<file path="config.mk">
export PLATFORM = asap7
export DESIGN_NAME = instr_fetch_rv
export DESIGN_NICKNAME = d
export VERILOG_FILES = /design/src/rtl/instr_fetch_rv.sv
export SDC_FILE = /design/constraint.sdc
export NUM_CORES = 1
export LEC_CHECK = 0
export BUFFER_PORTS_ARGS = -buffer_cell BUFx2_ASAP7_75t_R
export CORE_ASPECT_RATIO = 0.8
export CORE_UTILIZATION = 40
export CORNER = BC
export CTS_CLUSTER_SIZE = 16
export DETAILED_ROUTE_END_ITERATION = 16
export PLACE_DENSITY = 0.61
export SETUP_SLACK_MARGIN = 10.0
export SLEW_MARGIN = 15
export SYNTH_ARGS = -nofsm -noshare
export SYNTH_HDL_FRONTEND = slang
export SYNTH_SLANG_ARGS = --single-unit
</file>
<file path="constraint.sdc">
# times in ps, capacitances in fF
create_clock -name clk -period 590 [get_ports clk]
set_input_delay 59 -clock clk [delete_from_list [all_inputs] [get_ports clk]]
set_output_delay 59 -clock clk [all_outputs]
set_load 1 [all_outputs]
</file>
<file path="src/rtl/instr_fetch_rv.sv">
// Instruction fetch unit for the RV32I core.
// It fetches one word at a time over a req/ack handshake and holds it for the
// decoder until the pipeline marks it taken. It then computes the next PC from
// the decoder's next-PC source and halts on an illegal instruction or on a
// misaligned target.
module instr_fetch_rv #(
    parameter logic [31:0] RESET_PC = 32'h0000_0000
) (
    input  logic        clk,
    input  logic        rst_n,
    output logic [31:0] imem_addr,
    output logic        imem_req,
    input  logic        imem_ack,
    input  logic [31:0] imem_data,
    output logic [31:0] instr,
    output logic [31:0] pc,
    output logic        instr_valid,
    input  logic        instr_taken,
    input  logic        illegal_n,
    input  logic [1:0]  next_pc_src,
    input  logic [19:0] next_pc_imm20,
    input  logic [11:0] next_pc_imm12,
    input  logic [31:0] jalr_base,
    input  logic        alu_result0,
    input  logic        branch_inverted,
    output logic        halted,
    output logic [1:0]  halt_cause
);

    // Next-PC source encoding shared with the decoder
    localparam logic [1:0] NEXT_PC_SRC_SEQ    = 2'd0;
    localparam logic [1:0] NEXT_PC_SRC_JAL    = 2'd1;
    localparam logic [1:0] NEXT_PC_SRC_BRANCH = 2'd2;
    localparam logic [1:0] NEXT_PC_SRC_JALR   = 2'd3;

    localparam logic [1:0] HALT_NONE       = 2'd0;
    localparam logic [1:0] HALT_ILLEGAL    = 2'd1;
    localparam logic [1:0] HALT_MISALIGNED = 2'd2;

    localparam logic [31:0] NOP = 32'h0000_0013;

    typedef enum logic [1:0] {
        S_FETCH,
        S_ISSUE,
        S_HALT
    } state_t;

    state_t      state;
    logic [31:0] jal_offset;
    logic [31:0] branch_offset;
    logic [31:0] jalr_sum;
    logic        branch_taken;
    logic [31:0] next_pc;

    // The fetch address is always the current PC; it is stable while a request is open
    assign imem_addr = pc;

    // Next PC for the instruction currently held, all arithmetic wraps modulo 2^32
    always_comb begin
        jal_offset    = {{11{next_pc_imm20[19]}}, next_pc_imm20, 1'b0};
        branch_offset = {{19{next_pc_imm12[11]}}, next_pc_imm12, 1'b0};
        jalr_sum      = jalr_base + {{20{next_pc_imm12[11]}}, next_pc_imm12};
        branch_taken  = alu_result0 ^ branch_inverted;
        next_pc       = pc + 32'd4;
        case (next_pc_src)
            NEXT_PC_SRC_SEQ:    next_pc = pc + 32'd4;
            NEXT_PC_SRC_JAL:    next_pc = pc + jal_offset;
            NEXT_PC_SRC_BRANCH: next_pc = branch_taken ? (pc + branch_offset) : (pc + 32'd4);
            NEXT_PC_SRC_JALR:   next_pc = jalr_sum & 32'hFFFF_FFFE;
            default:            next_pc = pc + 32'd4;
        endcase
    end

    // Fetch/issue/halt sequencing with every output registered
    always_ff @(posedge clk or negedge rst_n) begin
        if (!rst_n) begin
            state       <= S_FETCH;
            pc          <= RESET_PC;
            instr       <= NOP;
            instr_valid <= 1'b0;
            imem_req    <= 1'b0;
            halted      <= 1'b0;
            halt_cause  <= HALT_NONE;
        end else begin
            case (state)
                S_FETCH: begin
                    if (!imem_req) begin
                        imem_req <= 1'b1;
                    end else if (imem_ack) begin
                        instr       <= imem_data;
                        instr_valid <= 1'b1;
                        imem_req    <= 1'b0;
                        state       <= S_ISSUE;
                    end
                end
                S_ISSUE: begin
                    if (!illegal_n) begin
                        halted      <= 1'b1;
                        halt_cause  <= HALT_ILLEGAL;
                        instr_valid <= 1'b0;
                        state       <= S_HALT;
                    end else if (instr_taken) begin
                        pc          <= next_pc;
                        instr_valid <= 1'b0;
                        if (next_pc[1:0] != 2'b00) begin
                            halted     <= 1'b1;
                            halt_cause <= HALT_MISALIGNED;
                            state      <= S_HALT;
                        end else begin
                            imem_req <= 1'b1;
                            state    <= S_FETCH;
                        end
                    end
                end
                default: begin
                    imem_req    <= 1'b0;
                    instr_valid <= 1'b0;
                end
            endcase
        end
    end

endmodule

</file>
**After elaboration in Yosys (flattened, before gate mapping)**

Cells that the tools add are included.

- $lt $le $gt $ge: 0
- Reductions and logical operators: 10
- Bitwise logic cells: 1
- Mux-type cells: 25
- $mul: 0
- Add/subtract/negate cells: 4
- Shift-type cells: 0
- Div/mod/pow operators: 0
- Equal/unequal tests: 12

Operators with widths:

| cell | count |
|---|---|
| case mux 32 bit (4 select lines) | 1 |
| adder 32 bit | 3 |
| adder 32 x 3 -> 32 bit (second input constant) | 1 |
| two-way mux 32 bit | 1 |
| two-way mux 2 bit | 8 |
| AND reduction 3 bit | 5 |
| two-way mux 1 bit | 12 |
| != test 2 bit (second input constant) | 6 |
| equality test 2 x 1 -> 1 bit (second input constant) | 2 |
| equality test 2 bit (second input constant) | 2 |
| zero test 2 bit | 2 |
| case mux 1 bit (2 select lines) | 2 |
| case mux 2 bit (2 select lines) | 1 |
| AND reduction 4 bit | 1 |
| nonzero test 2 bit | 2 |
| != test 3 bit (second input constant) | 1 |
| != test 2 x 1 -> 1 bit (second input constant) | 1 |
| bitwise XOR 1 bit | 1 |

- Memories: 0
- Register bits after elaboration: 71
- Input bits: 105
- Logic and storage cells: 59
- Bits in latches: 0
- RAM bits: 0
- ROM bits: 0

**Longest topological paths before layout**

Gate-level depths: netlist of run 1.

- Depth in word-level cells: 8
- Depth in mapped cells: 12
- Mapped depth without buffers: 12

**Worst setup path after synthesis of run 1**

OpenSTA, ideal clock, no wires.

- Path type: flip-flop to flip-flop
- Start: register pc[2] (netlist: imem_addr[2])
- End: register pc[31] (netlist: imem_addr[31])
- Slack: 271.1 ps
- Data arrival time: 304.3 ps
- Stages on the path, launching flop included: 12
- Buffers on the path: 1
- Period minus slack after synthesis: 318.9 ps
- Setup time: 14.7 ps
- Path through: DFFASRHQNx1 OR5x1 OR4x2 OR3x1 BUFx6f OR4x1 NOR2x1 XNOR2x2 AO21x1 AOI21x1 AO211x2 OA22x2

- Word-level cells in the longest chain between the ends: 3

Ends and longest elaborated chain:

| what | line | RTL |
|---|---|---|
| from (decl) | 16 | `output logic [31:0] pc,` |
| from (signal assigned) | 103 | `pc <= next_pc;` |
| adder 32 x 3 -> 32 bit or adder 32 bit (tied branches) | - |  |
| two-way mux 32 bit | 68 | `NEXT_PC_SRC_BRANCH: next_pc = branch_taken ? (pc + branch_offset) : (pc + 32'd4);` |
| case mux 32 bit (4 select lines) * | 65 | `case (next_pc_src)` |

Every way passes the cells marked *; elsewhere a longest branch is shown, timed or not.
A chain may end at the register's enable or synchronous reset.

**Worst setup path in the final report of run 1**

- Start: register pc[21] (netlist: imem_addr[21])
- End: register pc[31] (netlist: imem_addr[31])

The elaborated chain is that of the path after synthesis.

==> results of run 1 <==
==> report_power, final <==
| part | switching (mW) | leakage [nW] | internal [mW] |
|---|---|---|---|
| combinational | 0.109 | 109 | 0.112 |
| clock | 0.0816 | 2.01 | 0.0886 |
| sequential | 0 | 8.45 | 0.134 |
==> routing by layer <==
layer	track usage, %	up-vias
M4	4.06	147
M6	0	0
M3	19.6	1156
M7	0	-
M2	29.8	7503
M1	-	4992
M5	2.21	0
==> through the flow <==
step | worst slack (ps) | std cells
floorplan | 271 | 1407
global placement | 218 | 1626
detailed placement | 214 | 1626
CTS | 226 | 1642
global route | 218 | 1642
finish | 224 | 1642
==> final timing paths <==
kind                               startpoint       endpoint  slack [ps]
worst max-delay path            imem_addr[21]  imem_addr[31]         224
worst min-delay path            imem_data[11]      instr[11]          29
worst max register to register  imem_addr[21]  imem_addr[31]         224
worst min register to register         halted         halted          38
max in group asynchronous               rst_n       instr[1]         422
min in group asynchronous               rst_n      instr[26]          34
==> worst register-to-register path: cells and delay by family (launching register included) <==
| family | cells | stage delay, ps |
|---|---|---|
| DFF | 1 | 88 |
| and+or+nand+nor | 5 | 179 |
| AOI/OAI and AO/OA | 4 | 61 |
| xor gates and xnor gates | 1 | 25 |
==> synthesized netlist by cell type, types with 4 or more instances <==
cell type	n
AND2x2	83
AND3x1	60
AND4x1	24
AND5x1	6
AO211x2	4
AO21x1	160
AO221x1	23
AO22x1	22
AO31x2	4
AO32x1	33
AOI211x1	9
AOI21x1	20
AOI221x1	4
AOI22x1	9
BUFx2	111
BUFx3	5
DFFASRHQNx1	71
INVx1	109
INVx2	8
MAJx2	14
NAND2x1	51
NAND3x1	5
NOR2x1	73
NOR3x1	6
OA211x2	38
OA21x2	57
OA22x2	10
OA31x2	6
OAI21x1	20
OAI22x1	4
OR2x2	32
OR3x1	31
OR4x1	26
OR5x1	13
XNOR2x2	116
XOR2x2	49
==> cell type report <==
cell class,count,area (um2)
Multi-Input combinational cell,1028,117
Clock buffer,11,1.88
Tap cell,130,3.79
Inverter,117,5.23
Tie cell,71,3.11
Fill cell,2105,215
Sequential cell,71,26.9
Clock inverter,5,0.685
Timing Repair Buffer,209,15.3
==> layout by cell type (no fill, tap or decap), drive strengths merged, types with 24 or more instances in the layout <==
| master | synthesis | routed |
|---|---|---|
| BUF | 120 | 220 |
| AO21 | 161 | 161 |
| INV | 117 | 121 |
| XNOR2 | 117 | 117 |
| AND2 | 83 | 83 |
| NOR2 | 73 | 73 |
| DFFASRHQN | 71 | 71 |
| TIEHI | 1 | 71 |
| AND3 | 60 | 60 |
| OA21 | 57 | 57 |
| NAND2 | 51 | 51 |
| XOR2 | 49 | 49 |
| OA211 | 38 | 38 |
| OR3 | 34 | 34 |
| AO32 | 33 | 33 |
| OR2 | 32 | 32 |
| OR4 | 28 | 28 |
| AND4 | 24 | 24 |
==> cell families after synthesis <==
logic type	share of synthesized area (%)
AO/OA/AOI/OAI	31.1
XOR/XNOR	16.9
adder cells (fa/ha/maj)	1.55
buffers and inverters	9.06
flip-flops	17.0
other	0.0277
AND/OR/NAND/NOR	24.4
==> registers in the layout, indices dropped and copies added (netlist names) <==
name         count
imem_addr       32
instr           32
halt_cause       2
state            2
halted           1
imem_req         1
instr_valid      1
==> metrics.md, run 1 <==
| Metric | Value |
|---|---|
| Max stage delay on crit path | 88 ps |
| Hold Crit Depth | 2 |
| Synth area leader | DFFASRHQNx1 |
| CP max FO | 20 |
| Clk_skew | 2.31 ps |
| Post-synth ARST share | 100% |
| # rows | 65 |
| Startpoint Class | flop |
| Post-route ant nets | 0 |
| Top layer in use | M5 |
| WL M2 | 1880 um |
| Core area | 389 um2 |
| H-tree depth | 3 |
| Crit share post-route | 62.0% |
| First-pass GRT wire length | 6800 um |
| Design Area, Final | 174 um2 |
| Core Util, Final | 44.7% |
| Warnings, synthesis | 1 |
| Port Buffer Count | 205 |
| Family with the most delay on the worst path | simple AND/OR/NAND/NOR gates |
| Post-synth cell types | 48 |
| # setup viols final | 0 |
| Post-synth top flop | DFFASRHQNx1 |
| # DRC | 0 |
| Post-CTS Setup Bufs | 0 |
| Skew-Pair Late Insertion Delay | 42 ps |
| Leak | 119 nW |
| Final slew viol count | 0 |
| CTS tree | built |
| Post-DP HPWL | 3630 um |
| NumNets Final | 1615 |
| Total power | 0.525 mW |
| Worst hold slack | 28.6 ps |
| Fmax | 2730 MHz |
| WL final | 4650 um |
| Cell Area, Placed | 171 um2 |
| CP Class | reg -> reg |
| Crit-path slowest cell | DFFASRHQNx1 |
| Avg WL per Cell | 2.83 um |
| Syn Inst Count | 1337 |
| Reg clk slew, reported paths | 15 ps |
| Setup_tns | 0 ps |
| Slew HR | 31.9% |
| Peak supply drop | 1410 uV |
| Syn avg cell area | 0.118 um2 |
| Critical Path Most Common Cell | OR4x1 |
| WP depth | 10 |
| Worst slew pin tran | 218 ps |
| Vias in the first global route | 11700 |
| Antenna cell count | 0 |
| Outcome | finished, final reports clean |
| Total GRT Usage | 11.3% |
| Top Ports | 206 |
| Clock sink count | 71 |
| Crit-path cells | OR4x1 -> OR4x1 -> OR3x1 -> OR4x1 -> NOR2x1 -> XNOR2x2 -> AO21x1 -> AOI21x1 -> AO211x2 -> OA22x2 |
| Hold Vio Cnt, Final | 0 |
| Max-Cap Viols | 0 |
| Clk root buf | BUFx8 |
| Share of cells above drive strength 1 | 43.5% |
| Worst R2R Path Depth | 10 |
| Top cells by area, synth | DFFASRHQNx1 17%, XNOR2x2 12%, AO21x1 8.9% |
| CTS resizes | 0 |
| Pre-Repair DR Iteration Count | 4 |
| Register area share after synthesis | 17.0% |
| Synth-to-layout area growth | 9.89% |
| Vias | 13800 |
| Hold Buf Count CTS | 0 |
| DIE AREA | 479 um2 |
| GPL Wtd Cong | 0.624 |
| Die W | 24.2 um |
| Post-synth top area share | 17.0% |
| Post-synthesis cell area | 158 um2 |
| Final Critical Period | 366 ps |
| Initial core utilization | 40.7% |
| Required @ worst endpoint | 620 ps |
| Num CTS Buffers | 9 |
| CTS max path bufs | 2 |
| Via/cell ratio | 8.40 |
| Yosys reg bits | 71 |
| Total grt overflow | 0 |
| Chip height | 19.8 um |
| Worst min path class | in -> reg |
| M3 WL | 1940 um |
| Largest net degree at the start of global routing | 67 |
| Crit path DAT | 396 ps |
| CP Capture Type | flop |
| Iter 0 DRT Violations | 471 |
| RSZ-0062 raised after global routing | no |
| WL M4 | 699 um |
| WP buf/inv | 0 |
| Power per cell area | 3030 mW/mm2 |
No activity file was read; power rests on OpenSTA's default activity.
==> inputs of run 2 (changes only) <==
==> constraint.sdc (replaced) <==
# times in ps, capacitances in fF
create_clock -name clk -period 376 [get_ports clk]
set_input_delay 37.6 -clock clk [delete_from_list [all_inputs] [get_ports clk]]
set_output_delay 37.6 -clock clk [all_outputs]
set_load 1 [all_outputs]
==> run 2 against run 1 <==
Routed wire length up 3.4%. Final cell count up 1.6%. Non-clock buffer count up 27. Combinational power up 59%. Sequential power up 57%. Fmax up 8.4%. Worst hold slack worse by 21 ps. Utilization up 0.65 points. Setup slack worse by 190 ps. First-iteration DRC count up 9.8%. Design area up 1.5%.
==> metrics.md, run 2 (same netlist as run 1, synthesis figures left out) <==
| Metric | Value |
|---|---|
| Clock sink count | 71 |
| Critical path launch point | imem_addr[1] |
| FF-to-FF Start | imem_addr[1] |
| Die W | 24.2 um |
| GPL Wtd Cong | 0.614 |
| Share of power burned in registers | 25.3% |
| Post-DP HPWL | 3760 um |
| Port Buffer Count | 205 |
| Most frequent cells in the layout | 206 x BUFx2, 160 x AO21x1, 116 x XNOR2x2 |
| CTS resizes | 0 |
| Share of cells above drive strength 1 | 44.5% |
| Antenna cell count | 0 |
| Internal power | 0.527 mW |
| Clk network pwr share | 32.3% |
| Setup_tns | 0 ps |
| Startpoint Class | flop |
| Via/cell ratio | 8.45 |
| Top Ports | 206 |
| NumNets Final | 1642 |
| Most common cell after layout, fill and taps aside | BUFx2 |
| Initial core utilization | 40.7% |
| Outcome | finished, final reports clean |
| Power per cell area | 4720 mW/mm2 |
| WL final | 4810 um |
| Worst hold slack | 7.32 ps |
| Final Critical Period | 337 ps |
| Hold path start | imem_data[9] |
| Iter 0 DRT Violations | 517 |
| # rows | 65 |
| # DRC | 0 |
| CTS tree | built |
| H-tree depth | 3 |
| Vias | 14100 |
| Required @ worst endpoint | 405 ps |
| Crit share post-route | 89.7% |
| Peak supply drop | 2200 uV |
| Post-CTS Setup Bufs | 0 |
| Skew-Pair Late Insertion Delay | 43 ps |
| Slew HR | 30.1% |
| Total GRT Usage | 11.7% |
| Net switching power | 0.304 mW |
| Largest net degree at the start of global routing | 63 |
| CTS max path bufs | 2 |
| DIE AREA | 479 um2 |
| Synth-to-layout area growth | 11.5% |
| Num CTS Buffers | 9 |
| Pre-Repair DR Iteration Count | 4 |
| First-pass GRT wire length | 6950 um |
| Worst slew pin tran | 224 ps |
| Leak | 122 nW |
| # setup viols final | 0 |
| Hold Vio Cnt, Final | 0 |
| Post-route ant nets | 0 |
| Clk_skew | 3.11 ps |
| CP Class | reg -> reg |
| RSZ-0062 raised after global routing | no |
| Switch share | 36.5% |
| Gate power share | 42.3% |
| Design Area, Final | 176 um2 |
| Chip height | 19.8 um |
| Cell Area, Placed | 174 um2 |
| Final slew viol count | 0 |
| Total grt overflow | 0 |
| Clk root buf | BUFx8 |
| Crit path DAT | 366 ps |
| Worst min path class | in -> reg |
| CP Capture Type | flop |
| Core area | 389 um2 |
| CP max FO | 6 |
| Max-Cap Viols | 0 |
| Avg WL per Cell | 2.88 um |
| Fmax | 2970 MHz |
| Reg clk slew, reported paths | 14 ps |
| Vias in the first global route | 12000 |
| Hold Buf Count CTS | 0 |
-- run 2: cell count changes in the layout (fill, tap and decap cells not counted), sizes merged --
cell,before,now
BUF,220,247
-- run 2: area by class of cell --
type | instances | area, um2
clock buffer | 11 | 1.88
inverter | 117 | 5.23
sequential | 71 | 26.9
fill | 2117 | 212
multi-input combinational | 1028 | 117
tap | 130 | 3.79
timing repair buffer | 236 | 17.8
tie | 71 | 3.11
clock inverter | 5 | 0.685
-- run 2: metal layers --
layer	up-vias	global-route usage, %	routed length, um
M7	-	0	0
M6	0	0	0
M5	0	2.82	179
M4	187	4.08	680
M3	1202	20.0	1970
M2	7677	30.7	1970
M1	5045	-	-
-- run 2: metrics by stage --
stage / util, % / std cells / setup WS, ps / power, mW
after floorplan: - / 1407 / 57.1 / 0.489
after global placement: 44.7 / 1653 / 46.5 / 0.563
after detailed placement: 44.7 / 1653 / 43.1 / 0.563
after CTS: 45.3 / 1669 / 39.7 / 0.830
after global routing: 45.3 / 1669 / 30.9 / 0.853
final: 45.3 / 1669 / 38.8 / 0.831
-- run 2: power by group through the flow --
stage	logic [mW]	registers [mW]	clock network (mW)
after global placement	0.347	0.216	0
after CTS	0.348	0.211	0.271
after floorplan	0.273	0.216	0
after detailed placement	0.347	0.216	0
after global routing	0.363	0.211	0.279
final	0.352	0.211	0.269
-- run 2: final timing paths --
check,to,slack (ps),depth (start not counted)
max,imem_addr[25],39,12
min,instr[9],7,2
max reg2reg,imem_addr[25],39,12
min reg2reg,halted,39,1
max in group asynchronous,instr_valid,248,2
min in group asynchronous,imem_addr[18],36,1
-- run 2: worst max-delay path, stage by stage, from the launching register on --
cell         delay (ps)
DFFASRHQNx1          51
INVx1                24
NAND2x1              19
FAx1                 20
AO21x1               21
AO221x1              25
AND2x2               21
AND3x1               18
OR4x1                39
AND3x1               21
OR4x1                27
NAND2x1              10
OA31x2               22
==> inputs of run 3 (changes only) <==
--- a/config.mk
+++ b/config.mk
@@ -11,7 +11,9 @@
 export CORNER = BC
 export CTS_CLUSTER_SIZE = 16
 export DETAILED_ROUTE_END_ITERATION = 16
+export GPL_ROUTABILITY_DRIVEN = 0
 export PLACE_DENSITY = 0.61
+export RECOVER_POWER = 100
 export SETUP_SLACK_MARGIN = 10.0
 export SLEW_MARGIN = 15
 export SYNTH_ARGS = -nofsm -noshare
==> run 3 against run 2 <==
Highest routed layer unchanged. Worst hold slack about the same. Critical endpoint is now imem_addr[24]. Largest power group unchanged. Utilization down 0.090 points. Critical path depth down 1. Clock skew up 0.12 ps.
==> metrics.md, run 3 (same netlist as run 1, synthesis figures left out) <==
| Metric | Value |
|---|---|
| Slew HR | 30.2% |
| Total power | 0.830 mW |
| Max-Cap Viols | 0 |
| Outcome | finished, final reports clean |
| Chip height | 19.8 um |
| Crit share post-route | 91.6% |
| Largest net degree at the start of global routing | 63 |
| Required @ worst endpoint | 404 ps |
| Final Critical Period | 344 ps |
| Setup_tns | 0 ps |
| FF-to-FF Start | imem_addr[12] |
| Hold Vio Cnt, Final | 0 |
| CTS max path bufs | 2 |
| Most frequent cells in the layout | 216 x BUFx2, 161 x AO21x1, 117 x INVx1 |
| Post-CTS Setup Bufs | 0 |
| CP Class | reg -> reg |
| Vias | 14100 |
| Top Ports | 206 |
| Initial core utilization | 40.7% |
| Pre-Repair DR Iteration Count | 4 |
| Clock sink count | 71 |
| # setup viols final | 0 |
| Leak | 122 nW |
| Reg clk slew, reported paths | 14 ps |
| Crit path DAT | 373 ps |
| DIE AREA | 479 um2 |
| Avg WL per Cell | 2.88 um |
| Hold EP | instr[9] |
| First-pass GRT wire length | 6950 um |
| Total grt overflow | 0 |
| Num CTS Buffers | 9 |
| CTS resizes | 0 |
| Startpoint Class | flop |
| Antenna cell count | 0 |
| Port Buffer Count | 205 |
| M3 WL | 1980 um |
| Total GRT Usage | 11.7% |
| # DRC | 0 |
| Worst min path class | in -> reg |
| Post-DP HPWL | 3760 um |
| Design Area, Final | 176 um2 |
| Hold Buf Count CTS | 0 |
| Cell Area, Placed | 174 um2 |
| NumNets Final | 1642 |
| Share of cells above drive strength 1 | 43.9% |
| Synth-to-layout area growth | 11.3% |
| Hold path start | imem_data[9] |
| Peak supply drop | 2200 uV |
| Power per cell area | 4720 mW/mm2 |
| Clk root buf | BUFx8 |
| Via/cell ratio | 8.43 |
| WL M4 | 674 um |
| Core area | 389 um2 |
| RSZ-0062 raised after global routing | no |
| H-tree depth | 3 |
| Worst R2R Path Depth | 11 |
| WL M2 | 1970 um |
| CP Capture Type | flop |
| FILL cells | 2124 |
| WL final | 4800 um |
| Hold Crit Depth | 2 |
| # rows | 65 |
| Most common cell after layout, fill and taps aside | BUFx2 |
| CTS tree | built |
| Skew-Pair Late Insertion Delay | 43 ps |
| Post-route ant nets | 0 |
| Clk_skew | 3.23 ps |
| CP max FO | 10 |
| Fmax | 2900 MHz |
| Worst slew pin tran | 223 ps |
| Core Util, Final | 45.2% |
| Iter 0 DRT Violations | 521 |
| Final slew viol count | 0 |
| Die W | 24.2 um |
| R2R Path End | imem_addr[24] |
| Vias in the first global route | 12000 |
| Worst reg-to-reg setup slack | 32 ps |
## run 3: cell types whose count changed in the layout (fill, tap and decap cells not counted)
cell,delta
OR4x1,+1
AO21x1,+1
INVx1,+8
OR4x2,-1
BUFx2,+10
BUFx3,-9
BUFx6f,-1
AO21x2,-1
INVx2,-8
## run 3: how the worst max path moves through the flow
stage,start,end,slack (ps),cells after the start
4_1_cts,imem_addr[1],imem_addr[25],40,12
2_1_floorplan,imem_addr[2],imem_addr[31],57,11
5_1_grt,imem_addr[12],imem_addr[24],24,11
3_5_place_dp,imem_addr[1],imem_addr[25],43,12
6_report,imem_addr[12],imem_addr[24],32,11
3_3_place_gp,imem_addr[1],imem_addr[25],46,12
## run 3: layer usage
metal | global-route usage [%] | up-vias | part of all wire (%)
M7 | 0 | - | 0
M6 | 0 | 0 | 0
M5 | 2.82 | 0 | 3.6
M4 | 4.08 | 164 | 14
M3 | 20.0 | 1179 | 41
M2 | 30.7 | 7675 | 41
M1 | - | 5045 | -
## run 3: power breakdown
| part | internal [mW] | switching (mW) | total (mW) |
|---|---|---|---|
| sequential | 0.211 | 0 | 0.211 |
| clock | 0.139 | 0.129 | 0.268 |
| combinational | 0.177 | 0.174 | 0.351 |
## run 3: critical path, stage by stage (launching register included)
cell and delay (ps):
DFFASRHQNx1 44, BUFx2 30, INVx1 39, AND4x1 34, AO21x1 15, AND3x1 18, AO21x1 27, NOR2x1 19
OR5x1 33, OA211x2 27, OA211x2 27, OAI22x1 9
## run 3: cell type report
cell class	count	area (um2)	area share, %
clock inverters	5	0.685	0.390
well taps	130	3.79	2.16
tie cells	71	3.11	1.77
clock buffers	11	1.88	1.07
multi-input cells	1028	117	66.4
repair buffers	236	17.6	10.0
inverters	117	5.12	2.91
flip-flops and latches	71	26.9	15.3
## run 3: through the flow
stage | instances | setup WS [ps] | hold slack, ps
2_1_floorplan | 1407 | 57.1 | 11.8
5_1_grt | 1669 | 23.8 | 4.86
3_5_place_dp | 1653 | 43.1 | 38.3
3_3_place_gp | 1653 | 46.5 | 37.1
6_report | 1669 | 31.6 | 7.33
4_1_cts | 1669 | 39.7 | 4.90
